--- src/rtl/bg_mean_estimator_if.sv ---
// Background-sample pixel stream between a pixel source and the
// mean estimator: valid/ready handshake plus one RGB sample.
interface bg_mean_estimator_if;
  logic       pix_valid;
  logic       pix_ready;
  logic [7:0] red_in;
  logic [7:0] green_in;
  logic [7:0] blue_in;

  modport master (
    output pix_valid,
    output red_in,
    output green_in,
    output blue_in,
    input  pix_ready
  );

  modport slave (
    input  pix_valid,
    input  red_in,
    input  green_in,
    input  blue_in,
    output pix_ready
  );
endinterface

--- src/rtl/bg_mean_estimator.sv ---
// Averages NUM_PIXELS RGB background samples with a bit-serial divider.
// Define BG_EST_ROUND_EN for round-half-up instead of floor.
module bg_mean_estimator #(
  parameter int NUM_PIXELS = 4
) (
  input  logic                Clk,
  input  logic                Reset,
  input  logic                Start,
  input  logic                Ack,
  bg_mean_estimator_if.slave  pix,
  output logic [8:0]          red_exp,
  output logic [8:0]          green_exp,
  output logic [8:0]          blue_exp,
  output logic                Done,
  output logic                Qi,
  output logic                Qa,
  output logic                Qd,
  output logic                Qdn
);

  localparam int CW    = $clog2(NUM_PIXELS + 1);
  localparam int SUM_W = 8 + CW;
  localparam int RW    = CW + 1;
  localparam int DW    = $clog2(SUM_W);

  localparam logic [CW-1:0] LAST_C = CW'(NUM_PIXELS - 1);
  localparam logic [RW-1:0] DIV_R  = RW'(NUM_PIXELS);
  localparam logic [DW-1:0] LAST_D = DW'(SUM_W - 1);

`ifdef BG_EST_ROUND_EN
  localparam logic [SUM_W-1:0] RND = SUM_W'(NUM_PIXELS / 2);
`else
  localparam logic [SUM_W-1:0] RND = '0;
`endif

  typedef enum logic [3:0] {
    S_IDLE   = 4'b0001,
    S_ACCUM  = 4'b0010,
    S_DIVIDE = 4'b0100,
    S_DONE   = 4'b1000
  } state_t;

  state_t state_q;
  state_t state_d;

  logic [CW-1:0]            cnt_q;
  logic [DW-1:0]            div_q;
  logic [2:0][SUM_W-1:0]    sum_q;
  logic [2:0][CW-1:0]       rem_q;
  logic [2:0][7:0]          exp_q;
  logic [2:0][7:0]          px;

  logic                     acc;
  logic                     last_px;
  logic                     last_div;
  logic [2:0][RW-1:0]       trial;
  logic [2:0]               ge;
  logic [2:0][CW-1:0]       rem_nx;
  logic [2:0][SUM_W-1:0]    quo_nx;

  assign px = {pix.blue_in, pix.green_in, pix.red_in};

  assign Qi  = state_q[0];
  assign Qa  = state_q[1];
  assign Qd  = state_q[2];
  assign Qdn = state_q[3];

  assign Done          = state_q[3];
  assign pix.pix_ready = state_q[1];

  assign red_exp   = {1'b0, exp_q[0]};
  assign green_exp = {1'b0, exp_q[1]};
  assign blue_exp  = {1'b0, exp_q[2]};

  assign acc      = state_q[1] & pix.pix_valid;
  assign last_px  = acc & (cnt_q == LAST_C);
  assign last_div = state_q[2] & (div_q == LAST_D);

  // The sum register doubles as the dividend/quotient shift register.
  always_comb begin
    trial  = '0;
    ge     = '0;
    rem_nx = '0;
    quo_nx = '0;
    for (int c = 0; c < 3; c++) begin
      trial[c]  = {rem_q[c], sum_q[c][SUM_W-1]};
      ge[c]     = trial[c] >= DIV_R;
      rem_nx[c] = ge[c] ? CW'(trial[c] - DIV_R)
                        : CW'(trial[c]);
      quo_nx[c] = {sum_q[c][SUM_W-2:0], ge[c]};
    end
  end

  always_ff @(posedge Clk or negedge Reset) begin
    if (!Reset) begin
      state_q <= S_IDLE;
    end else begin
      state_q <= state_d;
    end
  end

  always_comb begin
    state_d = state_q;
    unique case (1'b1)
      state_q[0]: if (Start)    state_d = S_ACCUM;
      state_q[1]: if (last_px)  state_d = S_DIVIDE;
      state_q[2]: if (last_div) state_d = S_DONE;
      state_q[3]: if (Ack)      state_d = S_IDLE;
      default:                  state_d = S_IDLE;
    endcase
  end

  always_ff @(posedge Clk or negedge Reset) begin
    if (!Reset) begin
      cnt_q <= '0;
      div_q <= '0;
      sum_q <= '0;
      rem_q <= '0;
      exp_q <= '0;
    end else begin
      if (state_q[0] && Start) begin
        cnt_q <= '0;
        sum_q <= '0;
      end
      if (acc) begin
        cnt_q <= cnt_q + CW'(1);
        // Rounding bias rides in with the final sample.
        for (int c = 0; c < 3; c++) begin
          sum_q[c] <= sum_q[c] + SUM_W'(px[c])
                    + (RND & {SUM_W{last_px}});
        end
        if (last_px) begin
          rem_q <= '0;
          div_q <= '0;
        end
      end
      if (state_q[2]) begin
        sum_q <= quo_nx;
        rem_q <= rem_nx;
        div_q <= div_q + DW'(1);
        if (last_div) begin
          for (int c = 0; c < 3; c++) begin
            exp_q[c] <= quo_nx[c][7:0];
          end
        end
      end
    end
  end

endmodule
--- src/flat_wrapper.sv ---
// flat-port wrapper written by rule: the top's interface ports become plain ports
module bg_mean_estimator_flat 
#(
  parameter int NUM_PIXELS = 4
)
  (Clk, Reset, Start, Ack, red_exp, green_exp, blue_exp, Done, Qi, Qa, Qd, Qdn, pix_pix_valid, pix_red_in, pix_green_in, pix_blue_in, pix_pix_ready);
  bg_mean_estimator_if pix_i ();
  input  logic Clk;
  input  logic Reset;
  input  logic Start;
  input  logic Ack;
  output logic [8:0] red_exp;
  output logic [8:0] green_exp;
  output logic [8:0] blue_exp;
  output logic Done;
  output logic Qi;
  output logic Qa;
  output logic Qd;
  output logic Qdn;
  input wire logic [$bits(pix_i.pix_valid)-1:0] pix_pix_valid;
  input wire logic [$bits(pix_i.red_in)-1:0] pix_red_in;
  input wire logic [$bits(pix_i.green_in)-1:0] pix_green_in;
  input wire logic [$bits(pix_i.blue_in)-1:0] pix_blue_in;
  output wire logic [$bits(pix_i.pix_ready)-1:0] pix_pix_ready;
  assign pix_i.pix_valid = pix_pix_valid;
  assign pix_i.red_in = pix_red_in;
  assign pix_i.green_in = pix_green_in;
  assign pix_i.blue_in = pix_blue_in;
  assign pix_pix_ready = pix_i.pix_ready;
  bg_mean_estimator #(.NUM_PIXELS(NUM_PIXELS)) u_core (.Clk(Clk), .Reset(Reset), .Start(Start), .Ack(Ack), .pix(pix_i), .red_exp(red_exp), .green_exp(green_exp), .blue_exp(blue_exp), .Done(Done), .Qi(Qi), .Qa(Qa), .Qd(Qd), .Qdn(Qdn));
endmodule
--- config.mk ---
export PLATFORM = ihp-sg13g2
export DESIGN_NAME = bg_mean_estimator_flat
export DESIGN_NICKNAME = d
export VERILOG_FILES = /design/src/rtl/bg_mean_estimator_if.sv /design/src/rtl/bg_mean_estimator.sv /design/src/flat_wrapper.sv
export SDC_FILE = /design/constraint.sdc
export NUM_CORES = 1
export LEC_CHECK = 0
export BUFFER_PORTS_ARGS = -buffer_cell sg13g2_buf_1
export CAP_MARGIN = 20
export CORE_ASPECT_RATIO = 0.6
export CORE_MARGIN = 20
export CORE_UTILIZATION = 44
export CTS_CLUSTER_SIZE = 5
export DETAILED_ROUTE_END_ITERATION = 6
export SYNTH_ARGS = -nofsm -noshare
export SYNTH_HDL_FRONTEND = slang
export SYNTH_SLANG_ARGS = --single-unit
--- constraint.sdc ---
create_clock -name Clk -period 2.05 [get_ports Clk]
set_input_delay 0.205 -clock Clk [delete_from_list [all_inputs] [get_ports Clk]]
set_output_delay 0.205 -clock Clk [all_outputs]
set_load 0.01 [all_outputs]
* Word-level counts from Yosys, hierarchy flattened
Cells that the tools add are included.
Storage, ports and cells: word-level logic and storage cells 54, register bits 77, input port bits 29
Operators by class: mux-type cells 19, $lt $le $gt $ge 3, reduce and logical (&&, ||, !) cells 7, bitwise logic cells 3, equal/unequal tests 2, add/sub/neg operators 8
Operators by type and width (count):
- $mux 33 | 3
- $add 11x8->11 | 3
- $mux 9 | 3
- $mux 4 | 5
- $mux 3 | 6
- $pmux 4 s4 | 1
- $ge 4x3->1 const B | 3
- $sub 3x3->3 const B | 3
- $reduce_bool 2->1 | 3
- $add 4x1->4 const B | 1
- $eq 4x4->1 const B | 1
- $reduce_and 2->1 | 2
- $add 3x1->3 const B | 1
- $and 1x1->1 | 3
- $eq 3x2->1 const B | 1
- $reduce_bool 3->1 | 1
- $mux 2 | 1
- $logic_and 1x1->1 | 1

* Depth between registers and ports, before layout
Gate-level depths: netlist of the first run.
depth after elaboration 5, mapped depth 9, gate-level depth less buffers 7

* Worst setup path before layout of the first run
OpenSTA, ideal clock, no wires.
path kind reg-to-reg, start point register u_core.sum_q, in the netlist u_core.quo_nx[1], end point register u_core.sum_q[10] in the netlist's numbering, data arrival time 1.262 ns, path buffers 1, stages on the path, launching flop included 9, setup time 0.126 ns, setup slack 0.662 ns, period minus slack after synthesis 1.388 ns, cells stage by stage dfrbpq_1 buf_8 a21oi_2 o21ai_1 a221oi_1 a21oi_2 a221oi_1 or4_1 nand3_1
Between the ends: longest elaborated chain between the ends 3
Ends and longest elaborated chain:
- start, declared | line bg_mean_estimator.sv:48 | logic [2:0][SUM_W-1:0] sum_q;
- start signal, assigned by index | line bg_mean_estimator.sv:129 | sum_q[c] <= sum_q[c] + SUM_W'(px[c])
- start signal, assigned | line bg_mean_estimator.sv:138 | sum_q <= quo_nx;
- $add 11x8->11 | line bg_mean_estimator.sv:129
- $mux 33 | line bg_mean_estimator.sv:125 | if (acc) begin
- $mux 33 | line bg_mean_estimator.sv:137 | if (state_q[2]) begin
No other way between the ends. A chain may end at the register's enable or synchronous reset.

* Worst setup path in the final report of the first run
start point register u_core.sum_q, in the netlist u_core.quo_nx[12], end point register u_core.sum_q, in the netlist u_core.quo_nx[20]
The elaborated chain is that of the path after synthesis.

==> results of run 1 <==
==> worst reg2reg max path, stage delays in order (launching register included) <==
cell and delay (ps):
dfrbpq_1 260, a22oi_1 120, o21ai_1 240, nand2_1 210, a221oi_1 280, a21oi_1 80
or4_1 190, a22oi_1 90
==> Yosys cell counts, types with 15 or more instances <==
cell	count	share of area (%)
nand3_1	21	2.2
a22oi_1	29	3.7
buf_1	43	3.6
and2_1	15	1.6
nor2_1	44	3.7
a221oi_1	17	2.9
inv_1	18	1.1
dfrbpq_1	77	44
nand2_1	55	4.7
a21oi_1	22	2.3
xnor2_1	22	3.7
mux2_1	24	5.1
o21ai_1	72	7.6
==> registers in the layout, indices dropped and copies added, names as in the netlist <==
signal,flops
u_core.quo_nx,30
u_core.rem_q,9
u_core.blue_exp,8
u_core.green_exp,8
u_core.red_exp,8
u_core.div_q,4
u_core.state_q,4
u_core.cnt_q,3
u_core.sum_q,3
==> power groups by stage <==
stage                     clock, mW  combinational, mW  sequential [mW]
after global placement            0               2.10             3.29
after CTS                      1.69               2.18             3.30
after detailed placement          0               2.15             3.31
after global routing           1.74               2.44             3.36
final                          1.66               2.17             3.29
after floorplan                   0               1.78             3.16
==> routing by layer <==
layer / GRT usage, % / part of all wire (%) / vias to the layer above
Metal1: - / - / 2149
Metal2: 14.9 / 45 / 1927
Metal3: 13.0 / 51 / 134
Metal4: 0.303 / 4.0 / 2
Metal5: 0 / 0.048 / -
==> worst max-delay path by stage <==
stage	start	end	slack [ps]	cells after the start
after floorplan	u_core.quo_nx[1]$_DFFE_PN0P_	u_core.sum_q[10]$_DFFE_PN0P_	660	8
after global placement	pix_red_in[0]	u_core.sum_q[10]$_DFFE_PN0P_	450	8
after detailed placement	pix_red_in[0]	u_core.sum_q[10]$_DFFE_PN0P_	390	8
after CTS	u_core.quo_nx[2]$_DFFE_PN0P_	u_core.sum_q[10]$_DFFE_PN0P_	450	7
after global routing	u_core.quo_nx[1]$_DFFE_PN0P_	u_core.sum_q[10]$_DFFE_PN0P_	280	7
final	u_core.quo_nx[12]$_DFFE_PN0P_	u_core.quo_nx[20]$_DFFE_PN0P_	440	7
==> final cells by class <==
class                      instances  area share [%]
multi-input combinational        407            43.2
sequential                        77            39.2
timing repair buffer             109            8.31
clock buffer                      17            7.78
inverter                          19            1.21
tie                                3           0.226
clock inverter                     3           0.170
==> placed cells by master, fill, tap and decap left out, types with 3 or more instances in the layout <==
master	count
and3_1	8
tielo	3
nand2b_1	12
a21o_1	8
and2_1	15
o21ai_1	72
a21oi_1	22
a22oi_1	29
nor2_1	44
nand3_1	21
mux2_1	24
nand2_1	55
a221oi_1	17
dfrbpq_1	77
nor3_1	12
or4_1	3
nor2b_1	13
xor2_1	8
nand4_1	3
buf_16	16
xnor2_1	22
nor4_1	6
or2_1	8
buf_1	107
inv_1	21
==> logic make-up after synthesis <==
family | after synthesis | share of synthesized area, %
AO/OA/AOI/OAI | 150 | 18.0
other | 1 | 0.0846
AND/OR/NAND/NOR | 202 | 20.1
buffers and inverters | 73 | 7.49
XOR/XNOR | 30 | 5.08
multiplexers | 25 | 5.31
flip-flops | 77 | 44.0
==> qor.yml, run 1 <==
dr.pass1.iters: 5
remaining_drc_errors: 0
cts_tree: "built"
timing.final.crit_share_pct: 78.7
grt_max_degree: 17
combinationalPowerShare_pct: 30.5
fin_total_pwr_mw: 7.12
fin_ws_ps: 437
crit_buf_inv: 0
antenna_found_initial: 0
htree_levels: 4
num_rows: 27
tightest_slew_ps: 465
clk_latency_ps: 300
clock_sinks: 77
r2r-start: "u_core.quo_nx[12]$_DFFE_PN0P_"
die-area_um2: 32600
hold_viol_final: 0
drv_slew: 0
hold_class: "input port to flip-flop"
clkPwrFrac_pct: 23.3
chipHeight_um: 148
drv_fanout: 1
numCtsBuffers: 17
port_buffers: 58
hold_path.startpoint: "Ack"
worstPathMaxFanout: 6
p_seq_share_pct: 46.2
hold_end: "u_core.state_q[0]$_DFF_PN1_"
syn_inst: 558
reg2reg_depth: 7
fin_setup_tns_ps: 0
cp_top_family: "compound AO/OA/AOI/OAI gates"
ir_drop_mv: 11.9
slew_headroom_pct: 81.4
die_w_um: 220
post_dp_cell_area_um2: 8870
fin_util_pct: 52.4
dpl.hpwl_um: 13000
start_util_pct: 46.7
critical_path_arrival_ps: 1770
tap_cells: 0
fin_skew_ps: 8.33
finalNonFillerCells: 635
clockRootBuffer: "buf_8"
grt_overflow_total: 0
switchingPower_mw: 2.13
critPathMaxStageDelay_ps: 280
ys_seq_area_share_pct: 44.0
multi_input_area_um2: 4160
cp.required_ps: 2210
vias: 4212
syn_area_per_cell_um2: 15.4
ys_seq_elements: 77
fmax_ghz: 0.620
design.core.area_um2: 18400
clockBufferDepth: 2
wl_um: 16700
intPower_mw: 4.99
min_path_cells: 2
diodes: 0
metal3WireLength_um: 8450
critPathKind: "flip-flop to flip-flop"
grt_pass1_vias: 4282
ys_warn_count: 1
dp.cells: 615
p_leak_nw: 597
fin_area_um2: 9630
crit_path_end_kind: "flip-flop"
r2r_end: "u_core.quo_nx[20]$_DFFE_PN0P_"
p_sw_share_pct: 29.9
cts_setup_buffers: 0
cp-start-kind: "flip-flop"
drt_iter0_drc: 224
post_cts_resized: 0
drive_gt1_share_pct: 3.78
crit_chain: "a22oi_1 -> o21ai_1 -> nand2_1 -> a221oi_1 -> a21oi_1 -> or4_1 -> a22oi_1"
nNetsFinal: 663
setup_viol: 0
r2r_slack_ps: 440
grt_pass1_wl_um: 26500
cp_common_cell: "a22oi_1"
slowest_stage: "a221oi_1"
wl_metal2_um: 7570
powerDensity_nw_per_um2: 740
period_needed_ps: 1610
synth-main-ff-cell: "dfrbpq_1"
post_drt_wl_per_cell_um: 26.3
holdWs_ps: 81.1
postCtsHoldBufs: 0
ff_latch_area_um2: 3770
dp_slack_ps: 394
grt_usage_pct: 7.00
violations: "max-fanout violations"
rsz0062_at_grt: "false"
cap_violations: 0
nFillCells: 1070
status: "finished, violations left"
syn2layout_area_growth_pct: 12.3
ant_nets: 0
num_io_pins: 62
syn-cell-area_um2: 8580
place_congestion: 0.513
clk_pin_slew_worst_paths_ps: 30
yosysUniqueCellTypes: 32
via_per_inst: 6.63
dr_wl_metal4_um: 663
No activity file was read; power rests on OpenSTA's default activity.
==> run 2, diff against run 1 <==
==> constraint.sdc (replaced) <==
create_clock -name Clk -period 1.6 [get_ports Clk]
set_input_delay 0.16 -clock Clk [delete_from_list [all_inputs] [get_ports Clk]]
set_output_delay 0.16 -clock Clk [all_outputs]
set_load 0.01 [all_outputs]
==> qor.yml, run 2 (synthesized netlist as in run 1, its figures left out) <==
dr.pass1.iters: 4  # was 5
crit_buf_inv: 0  # unchanged
fin_area_um2: 9730  # was 9630 µm²
clk_latency_ps: 300  # about the same
violations: "max-fanout violations"  # unchanged
via_per_inst: 6.49  # was 6.63
fin_total_pwr_mw: 9.21  # was 7.12 mW
fmax_ghz: 0.679  # was 0.620 GHz
clock_sinks: 77  # unchanged
clockBufferDepth: 2  # unchanged
design.core.area_um2: 18400  # unchanged
critPathKind: "flip-flop to flip-flop"  # unchanged
drive_gt1_share_pct: 4.63  # was 3.78%
slowest_stage: "a221oi_1"  # unchanged
antenna_found_initial: 0  # unchanged
ant_nets: 0  # unchanged
crit_chain: "a21oi_2 -> o21ai_1 -> a221oi_1 -> a21oi_2 -> a221oi_1 -> a221oi_1 -> o21ai_1"  # was a22oi_1 -> o21ai_1 -> nand2_1 -> a221oi_1 -> a21oi_1 -> or4_1 -> a22oi_1
dpl.hpwl_um: 13600  # was 13000 µm
post_dp_cell_area_um2: 8940  # was 8870 µm²
gr-usage-metal2_pct: 16.3  # was 14.9%
critical_path_arrival_ps: 1640  # was 1770 ps
grt_usage_pct: 7.31  # was 7.00%
clk_pin_slew_worst_paths_ps: 30  # about the same
powerDensity_nw_per_um2: 946  # was 740 nW/µm²
place_congestion: 0.511  # was 0.513
fin_ws_ps: 128  # was 437 ps
chipHeight_um: 148  # unchanged
p_leak_nw: 596  # was 597 nW
metal4_usage_pct: 0.0138  # was 0.303%
final_common_cell: "buf_1"  # unchanged
diodes: 0  # unchanged
cp_common_cell: "a221oi_1"  # was a22oi_1
drv_slew: 0  # unchanged
cts_tree: "built"  # unchanged
numCtsBuffers: 17  # unchanged
cp.required_ps: 1760  # was 2210 ps
nNetsFinal: 676  # was 663
die_w_um: 220  # unchanged
hold_class: "input port to flip-flop"  # unchanged
timing.final.crit_share_pct: 92.0  # was 78.7%
crit_path_end_kind: "flip-flop"  # unchanged
tap_cells: 0  # unchanged
wl_um: 17300  # was 16700 µm
grt_overflow_total: 0  # unchanged
syn2layout_area_growth_pct: 13.5  # was 12.3%
remaining_drc_errors: 0  # unchanged
cp_top_family: "compound AO/OA/AOI/OAI gates"  # unchanged
holdWs_ps: 25.9  # was 81.1 ps
port_buffers: 58  # unchanged
num_rows: 27  # unchanged
post_drt_wl_per_cell_um: 26.8  # was 26.3 µm
dp_slack_ps: 121  # was 394 ps
cap_violations: 0  # unchanged
vias: 4205  # was 4212
fin_setup_tns_ps: 0  # unchanged
ir_drop_mv: 8.86  # was 11.9 mV
die-area_um2: 32600  # unchanged
critPathMaxStageDelay_ps: 300  # was 280 ps
cp-start-kind: "flip-flop"  # unchanged
htree_levels: 4  # unchanged
status: "finished, violations left"  # unchanged
slew_headroom_pct: 87.9  # was 81.4%
hold_viol_final: 0  # unchanged
use_metal3_pct: 13.3  # was 13.0%
num_io_pins: 62  # unchanged
postCtsHoldBufs: 0  # unchanged
grt_max_degree: 17  # unchanged
final_cell_mix: "115 x buf_1, 77 x dfrbpq_1, 72 x o21ai_1"  # was 107 x buf_1, 77 x dfrbpq_1, 72 x o21ai_1
fin_skew_ps: 5.69  # was 8.33 ps
drv_fanout: 1  # unchanged
largest_reg_flops: 30  # unchanged
tightest_slew_ps: 304  # was 465 ps
grt_pass1_wl_um: 27600  # was 26500 µm
worstPathMaxFanout: 7  # was 6
clockRootBuffer: "buf_8"  # unchanged
setup_viol: 0  # unchanged
period_needed_ps: 1470  # was 1610 ps
rsz0062_at_grt: "false"  # unchanged
drt_iter0_drc: 202  # was 224
top_usage_layer: "Metal2"  # unchanged
start_util_pct: 46.7  # unchanged
grt_pass1_vias: 4305  # was 4282
## run 2: changes by cell type in the layout (fill, tap and decap cells not counted)
cell     before  now
nand2_2       0    1
buf_2         1    7
buf_4         1    0
buf_1       107  115
nand2_1      55   54
## run 2: per-stage QoR
step / utilization, % / cells
global route: 53.0 / 648
detailed placement: 48.7 / 625
global placement: 48.7 / 625
finish: 53.0 / 648
floorplan: - / 560
CTS: 52.8 / 645
## run 2: final cells by class
type	instances	area (µm²)
clock buffer	17	749
fill	1040	8640
clock inverter	3	16.3
sequential	77	3770
inverter	19	116
tie	3	21.8
multi-input combinational	407	4160
timing repair buffer	122	898
## run 2: worst paths after layout
path                                              start                       endpoint  slack, ps  cells past startpoint
min in group asynchronous                         Reset    u_core.cnt_q[2]$_DFFE_PN0P_        210                      2
min reg2reg                 u_core.rem_q[8]$_DFFE_PN0P_    u_core.rem_q[8]$_DFFE_PN0P_        280                      1
min                                                 Ack    u_core.state_q[0]$_DFF_PN1_         30                      2
max reg2reg                u_core.quo_nx[1]$_DFFE_PN0P_  u_core.quo_nx[10]$_DFFE_PN0P_        130                      7
max                        u_core.quo_nx[1]$_DFFE_PN0P_  u_core.quo_nx[10]$_DFFE_PN0P_        130                      7
max in group asynchronous                         Reset  u_core.quo_nx[19]$_DFFE_PN0P_        990                      3
## run 2: metal layers
metal	share of wire, %	routed length [µm]	vias up
Metal3	50	8700	91
Metal4	2.3	396	2
Metal5	0.029	5	-
Metal2	48	8240	1939
Metal1	-	-	2173
## run 2: power breakdown
group / internal [mW] / switching (mW) / total [mW]
registers: 3.73 / 0.500 / 4.23
clock network: 1.50 / 0.642 / 2.14
logic: 1.21 / 1.63 / 2.84
## run 2: worst register-to-register path, delay by kind of cell, from the launching register on
kind	cells	stage delay, ps
flops	1	230
compound gates	7	1120
## run 2: what timing repair did
item                                    4_1_cts  5_1_grt
gates resized for setup                       0        1
setup buffers                                 0        3
endpoints found under the setup margin        0        3
